## src/rtl/counter_window_ctrl_pkg.sv

```systemverilog
// Shared types for the counter window controller: FSM states and default width.
package counter_window_ctrl_pkg;

  localparam int DEF_WIDTH = 8;

  typedef enum logic [1:0] {
    IDLE = 2'd0,
    ARM  = 2'd1,
    RUN  = 2'd2,
    DONE = 2'd3
  } state_e;

endpackage

```

## src/rtl/counter_window_ctrl_window_cmp.sv

```systemverilog
// Window compare: hit when value lies in (lo, hi], unsigned; lo >= hi gives an empty window.
module window_cmp #(
  parameter int WIDTH = 8
) (
  input  logic [WIDTH-1:0] value,
  input  logic [WIDTH-1:0] lo,
  input  logic [WIDTH-1:0] hi,
  output logic             hit
);

  assign hit = (value > lo) && (value <= hi);

endmodule

```

## src/rtl/counter_window_ctrl.sv

```systemverilog
// Drives an external counter through a run of 0..limit and counts cycles spent inside a window.
module counter_window_ctrl
  import counter_window_ctrl_pkg::*;
#(
  parameter int WIDTH     = DEF_WIDTH,
  parameter int LO_DEF    = 5,
  parameter int HI_DEF    = 7,
  parameter int LIMIT_DEF = 10
) (
  input  logic             clk,
  input  logic             reset,
  input  logic             cfg_valid,
  output logic             cfg_ready,
  input  logic [WIDTH-1:0] cfg_lo,
  input  logic [WIDTH-1:0] cfg_hi,
  input  logic [WIDTH-1:0] cfg_limit,
  input  logic             start,
  input  logic             abort,
  input  logic [WIDTH-1:0] count,
  output logic             cnt_clr,
  output logic             cnt_en,
  output logic             in_window,
  output logic             busy,
  output logic             done,
  output logic [WIDTH-1:0] hit_count
);

  state_e           state_q, state_d;
  logic [WIDTH-1:0] lo_q, lo_d;
  logic [WIDTH-1:0] hi_q, hi_d;
  logic [WIDTH-1:0] limit_q, limit_d;
  logic [WIDTH-1:0] hit_q, hit_d;
  logic             win_hit;
  logic             in_run;
  logic             at_limit;
  logic             cfg_fire;

  window_cmp #(.WIDTH(WIDTH)) u_window_cmp (
    .value (count),
    .lo    (lo_q),
    .hi    (hi_q),
    .hit   (win_hit)
  );

  assign in_run   = (state_q == RUN);
  assign at_limit = (count == limit_q);
  assign cfg_fire = cfg_valid && cfg_ready;

  // Every decode is gated by reset so the outputs read 0 for as long as reset is held.
  assign cfg_ready = (state_q == IDLE) && !reset;
  assign cnt_clr   = (state_q == ARM) && !reset;
  assign cnt_en    = in_run && !at_limit && !abort && !reset;
  assign in_window = in_run && win_hit && !reset;
  assign busy      = ((state_q == ARM) || in_run) && !reset;
  assign done      = (state_q == DONE) && !reset;
  assign hit_count = hit_q;

  always_comb begin
    state_d = state_q;
    lo_d    = lo_q;
    hi_d    = hi_q;
    limit_d = limit_q;
    hit_d   = hit_q;
    case (state_q)
      IDLE: begin
        if (cfg_fire) begin
          lo_d    = cfg_lo;
          hi_d    = cfg_hi;
          limit_d = cfg_limit;
        end
        if (start) begin
          state_d = ARM;
        end
      end
      ARM: begin
        hit_d   = '0;
        state_d = abort ? IDLE : RUN;
      end
      RUN: begin
        if (in_window) begin
          hit_d = hit_q + WIDTH'(1);
        end
        // Abort wins over reaching the terminal count, so an aborted run never reaches DONE.
        if (abort) begin
          state_d = IDLE;
        end else if (at_limit) begin
          state_d = DONE;
        end
      end
      DONE: begin
        state_d = IDLE;
      end
      default: begin
        state_d = IDLE;
      end
    endcase
  end

  always_ff @(posedge clk) begin
    if (reset) begin
      state_q <= IDLE;
      lo_q    <= WIDTH'(LO_DEF);
      hi_q    <= WIDTH'(HI_DEF);
      limit_q <= WIDTH'(LIMIT_DEF);
      hit_q   <= '0;
    end else begin
      state_q <= state_d;
      lo_q    <= lo_d;
      hi_q    <= hi_d;
      limit_q <= limit_d;
      hit_q   <= hit_d;
    end
  end

endmodule

```

## config.mk

```make
export PLATFORM = asap7
export DESIGN_NAME = counter_window_ctrl
export DESIGN_NICKNAME = d
export VERILOG_FILES = /design/src/rtl/counter_window_ctrl_pkg.sv /design/src/rtl/counter_window_ctrl_window_cmp.sv /design/src/rtl/counter_window_ctrl.sv
export SDC_FILE = /design/constraint.sdc
export NUM_CORES = 1
export LEC_CHECK = 0
export BUFFER_PORTS_ARGS = -buffer_cell BUFx2_ASAP7_75t_R
export CORE_MARGIN = 0.75
export CORE_UTILIZATION = 50
export CORNER = TC
export CTS_CLUSTER_SIZE = 8
export DETAILED_ROUTE_END_ITERATION = 8
export PLACE_DENSITY = 0.81
export SYNTH_ARGS = -nofsm -noshare
export SYNTH_HDL_FRONTEND = slang
export SYNTH_HIERARCHICAL = 1
export SYNTH_MINIMUM_KEEP_SIZE = 0
export SYNTH_SLANG_ARGS = --single-unit
```

## constraint.sdc

```tcl
# times in ps, capacitances in fF
create_clock -name clk -period 340 [get_ports clk]
set_input_delay 34 -clock clk [delete_from_list [all_inputs] [get_ports clk]]
set_output_delay 34 -clock clk [all_outputs]
set_load 5 [all_outputs]
```

==> results of run 1 <==
[through the flow]
| step | hold WS [ps] | instance area [um^2] | instances |
|---|---|---|---|
| 6_report | 5.412 | 38.67 | 379 |
| 5_1_grt | 4.125 | 38.67 | 379 |
| 4_1_cts | 0.04360 | 38.04 | 372 |
| 3_5_place_dp | 61.41 | 36.95 | 361 |
| 3_3_place_gp | 61.28 | 36.95 | 361 |
| 2_1_floorplan | 44.84 | 30.85 | 246 |
[worst reg2reg max path, stage by stage (launching register included)]
cell,delay [ps]
DFFHQNx1,58
INVx2,16
XNOR2x1,22
OA211x2,32
AO22x2,24
AO211x2,21
AND4x2,35
INVx2,9
OR3x2,37
BUFx3,22
OAI21x1,20
AND5x1,44
OA21x2,23
[power groups by stage]
stage / combinational, mW / clock, mW / sequential [mW]
final: 0.0777 / 0.0749 / 0.130
after global routing: 0.0814 / 0.0782 / 0.131
after CTS: 0.0763 / 0.0753 / 0.130
after detailed placement: 0.0751 / 0 / 0.135
after global placement: 0.0742 / 0 / 0.135
after floorplan: 0.0578 / 0 / 0.135
[registers in the layout (all words and copies together) (netlist names)]
| signal | count |
|---|---|
| limit_q | 8 |
| lo_q | 8 |
| hit_count | 8 |
| hi_q | 8 |
| state_q | 2 |
[per-layer routing]
metal | routed length (um) | up-vias
M1 | - | 971
M2 | 223 | 1211
M3 | 281 | 153
M4 | 52 | 29
M5 | 16 | 0
M6 | 0 | 0
M7 | 0 | -
[placed cells by master (no fill, tap or decap), types with 2 or more instances in the layout]
master | netlist | final
AND3x1 | 6 | 6
OR3x1 | 10 | 10
XNOR2x2 | 8 | 8
BUFx2 | 6 | 62
AND4x2 | 2 | 2
NAND2x1 | 11 | 11
DFFHQNx1 | 34 | 34
BUFx3 | 3 | 21
AO31x2 | 2 | 2
AOI21x1 | 3 | 3
XNOR2x1 | 2 | 2
OA211x2 | 19 | 19
AO211x2 | 3 | 3
OR4x1 | 3 | 3
AND5x1 | 2 | 2
INVx1 | 47 | 42
AND2x2 | 8 | 8
AO21x1 | 10 | 10
NOR2x1 | 6 | 5
INVx2 | 0 | 5
AND4x1 | 4 | 4
XOR2x2 | 12 | 12
MAJx2 | 2 | 2
AO22x1 | 3 | 3
OA21x2 | 11 | 11
OR2x2 | 11 | 11
BUFx6f | 3 | 4
OR5x1 | 2 | 2
OAI22x1 | 2 | 2
AOI22x1 | 2 | 2
[cells by family after synthesis]
| logic type | count (synthesis) | share of synthesized area [%] |
|---|---|---|
| compound gates | 60 | 24.11 |
| xor+xnor | 22 | 11.56 |
| fa+ha+maj | 3 | 1.326 |
| buf+inv | 60 | 10.61 |
| flops | 34 | 32.21 |
| simple gates | 67 | 20.18 |
[layout make-up]
| class | instances | area, um^2 |
|---|---|---|
| Multi-Input combinational cell | 152 | 17.66 |
| Fill cell | 314 | 20.53 |
| Tap cell | 56 | 1.633 |
| Clock buffer | 8 | 0.7582 |
| Sequential cell | 34 | 9.914 |
| Timing Repair Buffer | 81 | 6.503 |
| Inverter | 48 | 2.202 |
[final timing paths]
path | slack (ps) | cells after the start | endpoint
min | 5 | 3 | state_q[1]$_SDFFE_PP0P_
max reg2reg | -34 | 12 | hit_count[4]$_SDFFE_PP0P_
min reg2reg | 64 | 1 | hit_count[7]$_SDFFE_PP0P_
max | -51 | 11 | in_window
[repair_timing]
item,CTS,global route
pin swaps,4,4
gates resized for setup,2,3
hold buffers,0,7
setup buffers,3,0
setup endpoints to repair,7,8
endpoints found under the hold margin,0,7
==> flow_metrics.tcl, run 1 <==
set metrics [dict create \
    p_switching_mw 0.07705 \
    area_growth_pct 25.63 \
    power.total_mw 0.2827 \
    grt_use_total_pct 8.335 \
    syn_avg_cell_area_um2 0.1251 \
    synth_warnings 33 \
    crit_buf_inv 4 \
    antenna_left 0 \
    worstReg2RegStart "lo_q[6]$_SDFFE_PP0P_" \
    violations "negative setup slack" \
    clk_path_buf_depth 2 \
    place_ws_ps -15.80 \
    setup_tns_ps -233.4 \
    utilization_pct 65.32 \
    layout.nets 359 \
    crit_required_ps 306 \
    path_delay_family "simple AND/OR/NAND/NOR gates" \
    maxSlewViolCount 0 \
    ys_async_sr_fraction_pct 0 \
    power.internal_mw 0.2057 \
    drt_iter0_drc 78 \
    hold_path_class "in2reg" \
    wl_um 573 \
    cp.arrival_ps 357 \
    io_pins 51 \
    grtUsagem3_pct 17.04 \
    via_count 2364 \
    clkPwrFrac_pct 26.5 \
    synthCells 246 \
    synthTopCellsByCount "47 x INVx1, 34 x DFFHQNx1, 19 x OA211x2" \
    overflow 0 \
    combPwrFrac_pct 27.5 \
    cts_tree "built" \
    busiest_layer "M2" \
    cts.clk_slew.worst_paths_ps 34 \
    mappedNetlistArea_um2 30.78 \
    fin_worst_skew_ps 5.154 \
    path_max_fanout 4 \
    p_sw_share_pct 27.25 \
    cp-start-kind "register" \
    final_layout_size_suffix_gt1_share_pct 55.73 \
    ys_ff_latch 34 \
    finalSetupViolations 8 \
    yosys-top-cells-area "DFFHQNx1 32%, OA211x2 7.2%, INVx1 6.7%, XOR2x2 6.3%, XNOR2x2 4.2%" \
    worstSetupStartpoint "lo_q[6]$_SDFFE_PP0P_" \
    synth_nets 283 \
    drt_pass1_iterations 4 \
    drc_errors 0 \
    p_leak_nw 34.91 \
    hold_violations 0 \
    pwr_density_cell_nw_per_um2 7312 \
    grtUsagem4_pct 3.003 \
    synth_top_cell_by_area "DFFHQNx1" \
    yosysMostFrequentCell "INVx1" \
    ys_types 38 \
    insertedDiodeCount 0 \
    hold_start "abort" \
    numCtsBuffers 5 \
    maxCapViolCount 0 \
    place_hpwl_um 449.4 \
    vdd.ir_drop.worst_v 0.001766 \
    synth_top_cell_area_share_pct 32.21 \
    finalWorstSetupSlack_ps -51.38 \
    ys.flop_type "DFFHQNx1" \
    seq_power_share_pct 46.0 \
    use_m2_pct 17.98 \
    crit_slowest_cell "DFFHQNx1" \
    post-route-period-util_pct 115.1 \
    status "complete, but fails checks" \
    die_y_um 9.345 \
    cts_sinks 34 \
    critPathCaptureType "output pin" \
    grt_pass1_vias 2335 \
    fmaxAchievable_ghz 2.555 \
    seq_area_frac_synth_pct 32.21 \
    root_buffer "BUFx2" \
    initial_core_util_pct 51.99 \
    grt_pass1_wl_um 955 \
    cts_htree_levels 2 \
    gp_congestion 0.5676 \
    fin_crit_ps 391.4 \
    rsz0062_at_grt "yes" \
    drt-vias-per-instance 6.237 \
    coreArea_um2 59.19 \
    grt_max_degree 31 \
    max_slew_margin_pct 61.78 \
    slowest_delay_ps 58 \
    path_class "reg2out" \
    path_cells "INVx2 -> XNOR2x1 -> OA211x2 -> AO22x2 -> AO211x2 -> AND4x2 -> INVx2 -> OR3x2 -> BUFx6f -> NOR2x2 -> BUFx6f" \
    tightest_slew_ps 122.3 \
    core.rowCount 28 \
    insertion_delay_ps 51 \
    die-area_um2 87.33 \
    fp.dieW_um 9.345 \
    numPortBuffers 50 \
    wl_per_cell_um 1.512 \
]
Note: power is estimated with default switching activity, not from simulation.
==> run 2: changes to the inputs <==
--- a/config.mk
+++ b/config.mk
@@ -5,12 +5,13 @@
 export SDC_FILE = /design/constraint.sdc
 export NUM_CORES = 1
 export LEC_CHECK = 0
-export BUFFER_PORTS_ARGS = -buffer_cell BUFx2_ASAP7_75t_R
 export CORE_MARGIN = 0.75
-export CORE_UTILIZATION = 50
+export CORE_UTILIZATION = 57
 export CORNER = TC
 export CTS_CLUSTER_SIZE = 8
 export DETAILED_ROUTE_END_ITERATION = 8
+export DONT_BUFFER_PORTS = 1
+export HOLD_SLACK_MARGIN = 12.0
 export PLACE_DENSITY = 0.81
 export SYNTH_ARGS = -nofsm -noshare
 export SYNTH_HDL_FRONTEND = slang
==> flow_metrics.tcl, run 2 (synthesis results as in run 1) <==
set metrics [dict create \
    finalWorstSetupSlack_ps -44.61 \
    worstReg2RegStart "lo_q[7]$_SDFFE_PP0P_" \
    die_y_um 8.848 \
    hold_path_class "in2reg" \
    path_cells "INVx2 -> XNOR2x1 -> OA211x2 -> AO22x2 -> AO211x2 -> AND4x2 -> INVx2 -> OR3x2 -> BUFx6f -> NOR2x2" \
    path_class "reg2out" \
    finalSetupViolations 8 \
    fin_area_um2 36.90 \
    min_to "limit_q[1]$_SDFFE_PP1P_" \
    grt_pass1_vias 2216 \
    layout.nets 334 \
    drc_errors 0 \
    final_layout_size_suffix_gt1_share_pct 52.01 \
    fin_worst_skew_ps 5.165 \
    maxSlewViolCount 0 \
    die-area_um2 78.29 \
    fin_crit_ps 384.6 \
    insertion_delay_ps 54 \
    place_ws_ps -14.85 \
    insertedDiodeCount 0 \
    grt_pass1_wl_um 943 \
    path_common_cell "INVx2" \
    fp.dieW_um 8.848 \
    placed_cell_area_um2 31.93 \
    core.rowCount 26 \
    drt_pass1_iterations 4 \
    via_count 2240 \
    max_slew_margin_pct 61.22 \
    cts.clk_slew.worst_paths_ps 38 \
    path_max_fanout 3 \
    pwr_density_cell_nw_per_um2 8690 \
    r2r_end "hit_count[4]$_SDFFE_PP0P_" \
    antenna_left 0 \
    p_leak_nw 33.03 \
    cp.arrival_ps 351 \
    layout_commonest_cell "BUFx2" \
    hold_violations 0 \
    numCtsBuffers 5 \
    drt-vias-per-instance 6.400 \
    power.internal_mw 0.2416 \
    r2r_slack_ps -39 \
    tightest_slew_ps 124.1 \
    numPortBuffers 0 \
    violations "negative setup slack" \
    grt_max_degree 31 \
    slowest_delay_ps 59 \
    gp_congestion 0.5763 \
    drt_iter0_drc 18 \
    cp-start-kind "register" \
    hold_start "cfg_limit[1]" \
    fmaxAchievable_ghz 2.600 \
    maxCapViolCount 0 \
    crit_buf_inv 3 \
    crit_slowest_cell "DFFHQNx1" \
    overflow 0 \
    root_buffer "BUFx2" \
    crit_required_ps 306 \
    clk_path_buf_depth 2 \
    vdd.ir_drop.worst_v 0.002624 \
    hold_depth 3 \
    cts_htree_levels 2 \
    initial_core_util_pct 60.14 \
    p_switching_mw 0.07903 \
    path_delay_family "simple AND/OR/NAND/NOR gates" \
    status "complete, but fails checks" \
    critPathCaptureType "output pin" \
    post-route-period-util_pct 113.1 \
    p_sw_share_pct 24.65 \
    wl_um 572 \
    final_cell_mix "50 x BUFx2, 42 x INVx1, 34 x DFFHQNx1" \
    rsz0062_at_grt "yes" \
    place_hpwl_um 401.7 \
    clkPwrFrac_pct 37.5 \
    area_growth_pct 19.90 \
    cts_sinks 34 \
    seq_power_share_pct 40.5 \
    cts_tree "built" \
    grt_use_total_pct 9.578 \
    coreArea_um2 51.18 \
    worstRegToRegCells 12 \
    wl_per_cell_um 1.634 \
    combPwrFrac_pct 22.0 \
    io_pins 51 \
]
==> run 2: changes by cell type in the layout (fill, tap and decap cells not counted), sizes merged <==
cell / before / now
INV: 48 / 49
BUF: 89 / 63
==> run 2: power groups by stage <==
stage          Combinational (mW)  Sequential, mW  Clock, mW
6_report                   0.0704           0.130      0.120
5_1_grt                    0.0740           0.130      0.124
4_1_cts                    0.0688           0.130      0.120
3_5_place_dp               0.0588           0.135          0
3_3_place_gp               0.0583           0.135          0
2_1_floorplan              0.0578           0.135          0
==> run 2: worst reg2reg max path: stages (launching register included) <==
cell and delay [ps]:
DFFHQNx1 59, INVx2 16, XNOR2x1 22, OA211x2 32, AO22x2 24, AO211x2 21, AND4x2 35, INVx2 9
OR3x2 39, BUFx3 22, OAI21x1 20, AND5x1 45, OA21x2 22
==> run 2: per-layer routing <==
layer | track usage [%] | wire length [um] | up-vias | share of wire, %
M7 | 0 | 0 | - | 0
M6 | 0 | 0 | 0 | 0
M5 | 3.132 | 25 | 0 | 4.4
M4 | 4.262 | 61 | 29 | 11
M3 | 19.99 | 280 | 119 | 49
M2 | 18.96 | 205 | 1171 | 36
M1 | - | - | 921 | -
==> run 2: area by class of cell <==
class | count | area [um^2]
clock buffers | 7 | 1.239
fillers | 265 | 14.27
repair buffers | 56 | 4.301
inverters | 48 | 2.202
well taps | 52 | 1.516
clock inverters | 1 | 0.07290
multi-input cells | 152 | 17.66
flip-flops and latches | 34 | 9.914
==> run 2: worst max path at each step <==
stage | startpoint | end | slack [ps] | cells after the start
final | lo_q[7]$_SDFFE_PP0P_ | in_window | -45 | 10
after global routing | lo_q[6]$_SDFFE_PP0P_ | in_window | -58 | 10
after CTS | lo_q[7]$_SDFFE_PP0P_ | in_window | -47 | 10
after detailed placement | lo_q[7]$_SDFFE_PP0P_ | hit_count[4]$_SDFFE_PP0P_ | -15 | 11
after global placement | lo_q[7]$_SDFFE_PP0P_ | hit_count[4]$_SDFFE_PP0P_ | -11 | 11
after floorplan | lo_q[7]$_SDFFE_PP0P_ | hit_count[4]$_SDFFE_PP0P_ | -21 | 11
==> run 2: timing repair <==
item                                    in CTS  in global routing
gates resized for setup                      2                  0
hold endpoints to repair                    24                  7
pin swaps                                    9                  2
setup buffers                                2                  1
endpoints found under the setup margin       7                  8
hold buffers                                38                  7
==> run 2: per-stage QoR <==
stage               setup TNS, ps  hold WS [ps]  util [%]  std cells  power (mW)
floorplan                  -40.26         44.84         -        246      0.1924
global placement           -43.25         30.93     62.39        294      0.1934
detailed placement         -64.53         31.46     62.39        294      0.1941
CTS                        -191.8         12.03     70.94        342      0.3190
global route               -361.0         12.11     72.11        350      0.3284
finish                     -268.1         14.24     72.11        350      0.3207
==> run 3: changes to the inputs <==
--- a/config.mk
+++ b/config.mk
@@ -6,13 +6,13 @@
 export NUM_CORES = 1
 export LEC_CHECK = 0
 export CORE_MARGIN = 0.75
-export CORE_UTILIZATION = 57
+export CORE_UTILIZATION = 61
 export CORNER = TC
 export CTS_CLUSTER_SIZE = 8
 export DETAILED_ROUTE_END_ITERATION = 8
 export DONT_BUFFER_PORTS = 1
 export HOLD_SLACK_MARGIN = 12.0
-export PLACE_DENSITY = 0.81
+export PLACE_DENSITY = 0.82
 export SYNTH_ARGS = -nofsm -noshare
 export SYNTH_HDL_FRONTEND = slang
 export SYNTH_HIERARCHICAL = 1
==> constraint.sdc (replaced) <==
# times in ps, capacitances in fF
create_clock -name clk -period 487 [get_ports clk]
set_input_delay 48.7 -clock clk [delete_from_list [all_inputs] [get_ports clk]]
set_output_delay 48.7 -clock clk [all_outputs]
set_load 5 [all_outputs]
==> flow_metrics.tcl, run 3 (synthesis results as in run 1) <==
set metrics [dict create \
    maxSlewViolCount 0 \
    status "finished clean" \
    die_y_um 8.603 \
    cp-start-kind "register" \
    utilization_pct 68.53 \
    max_slew_margin_pct 61.58 \
    grt_max_degree 31 \
    p_leak_nw 28.57 \
    cts.clk_slew.worst_paths_ps 36 \
    post_layout_nonfiller_instances 318 \
    gp_congestion 0.5803 \
    cts_htree_levels 2 \
    fp.dieW_um 8.603 \
    tightest_slew_ps 122.9 \
    numCtsBuffers 5 \
    layout.nets 302 \
    critPathCaptureType "output pin" \
    wl_um 535 \
    fmaxAchievable_ghz 2.444 \
    ctsResizeCount 0 \
    coreArea_um2 49.66 \
    drt_pass1_iterations 4 \
    path_class "reg2out" \
    via_count 2112 \
    io_pins 51 \
    fin_worst_skew_ps 5.018 \
    cts_tree "built" \
    grt_use_total_pct 9.054 \
    drt_iter0_drc 24 \
    maxCapViolCount 0 \
    pwr_density_cell_nw_per_um2 6056 \
    grt_pass1_wl_um 873 \
    insertedDiodeCount 0 \
    place_hpwl_um 394.9 \
    clk_path_buf_depth 2 \
    antenna_left 0 \
    path_max_fanout 7 \
    area_growth_pct 10.57 \
    die-area_um2 74.01 \
    vdd.ir_drop.worst_v 0.001481 \
    initial_core_util_pct 61.98 \
    dp.cells 286 \
    overflow 0 \
    setup_tns_ps 0 \
    drc_errors 0 \
    hold_path_class "in2reg" \
    insertion_delay_ps 53 \
    final_layout_size_suffix_gt1_share_pct 43.98 \
    finalSetupViolations 0 \
    core.rowCount 26 \
    hold_violations 0 \
    cp.arrival_ps 360 \
    post-route-period-util_pct 84.00 \
    grt_pass1_vias 2075 \
    rsz0062_at_grt "no" \
    drt-vias-per-instance 6.642 \
    wl_per_cell_um 1.682 \
    final_cell_mix "47 x INVx1, 34 x DFFHQNx1, 29 x BUFx2" \
    root_buffer "BUFx2" \
    crit_required_ps 438 \
    layout_commonest_cell "INVx1" \
    cts_sinks 34 \
    numPortBuffers 0 \
    fin_crit_ps 409.1 \
]
## run 3: changes by cell type in the layout (fill, tap and decap cells not counted), sizes merged
cell / change
BUF: -31
INV: -1
## run 3: repair_timing
| action | in CTS | in global routing |
|---|---|---|
| hold endpoints to repair | 17 | 6 |
| hold buffers | 18 | 6 |
| setup buffers | 0 | 0 |
## run 3: critical path, stage by stage (launching register included)
cell	delay, ps
DFFHQNx1	55
INVx1	21
XNOR2x1	27
OA211x2	33
AO22x2	24
AO211x2	21
AND4x2	33
INVx1	11
OR3x2	46
NOR2x1	34
## run 3: cell type report
type | count | area [um^2]
Clock buffer | 8 | 1.123
Fill cell | 256 | 15.63
Multi-Input combinational cell | 152 | 17.60
Sequential cell | 34 | 9.914
Timing Repair Buffer | 24 | 1.750
Tap cell | 52 | 1.516
Inverter | 48 | 2.129
## run 3: worst paths after layout
| check | cells after the start | slack, ps | endpoint | from |
|---|---|---|---|---|
| max reg2reg | 11 | 100 | hit_count[4]$_SDFFE_PP0P_ | lo_q[7]$_SDFFE_PP0P_ |
| min reg2reg | 1 | 63 | hit_count[7]$_SDFFE_PP0P_ | hit_count[7]$_SDFFE_PP0P_ |
| max | 9 | 78 | in_window | lo_q[7]$_SDFFE_PP0P_ |
| min | 3 | 17 | state_q[1]$_SDFFE_PP0P_ | abort |
## run 3: layer usage
layer  track usage [%]  up-vias  routed length (um)
M7                   0        -                   0
M6                   0        0                   0
M5               3.118        0                  24
M4               4.778       29                  48
M3               18.04      127                 255
M2               18.07     1098                 206
M1                   -      858                   -
## run 3: metrics by stage
stage               hold slack (ps)  power (mW)  instance area, um^2  setup slack, ps
floorplan                     59.54      0.1341                30.78            122.1
global placement              45.13      0.1330                31.16            113.2
detailed placement            45.53      0.1336                31.16            105.0
CTS                           13.24      0.2057                33.59            77.55
global route                  13.85      0.2115                34.03            62.35
finish                        17.16      0.2061                34.03            77.90
## run 3: power by group
group	internal [mW]	total [mW]	switching, mW
Clock	0.0430	0.0728	0.0297
Combinational	0.0241	0.0427	0.0186
Sequential	0.0881	0.0906	0.00248
Total	0.155	0.206	0.0508
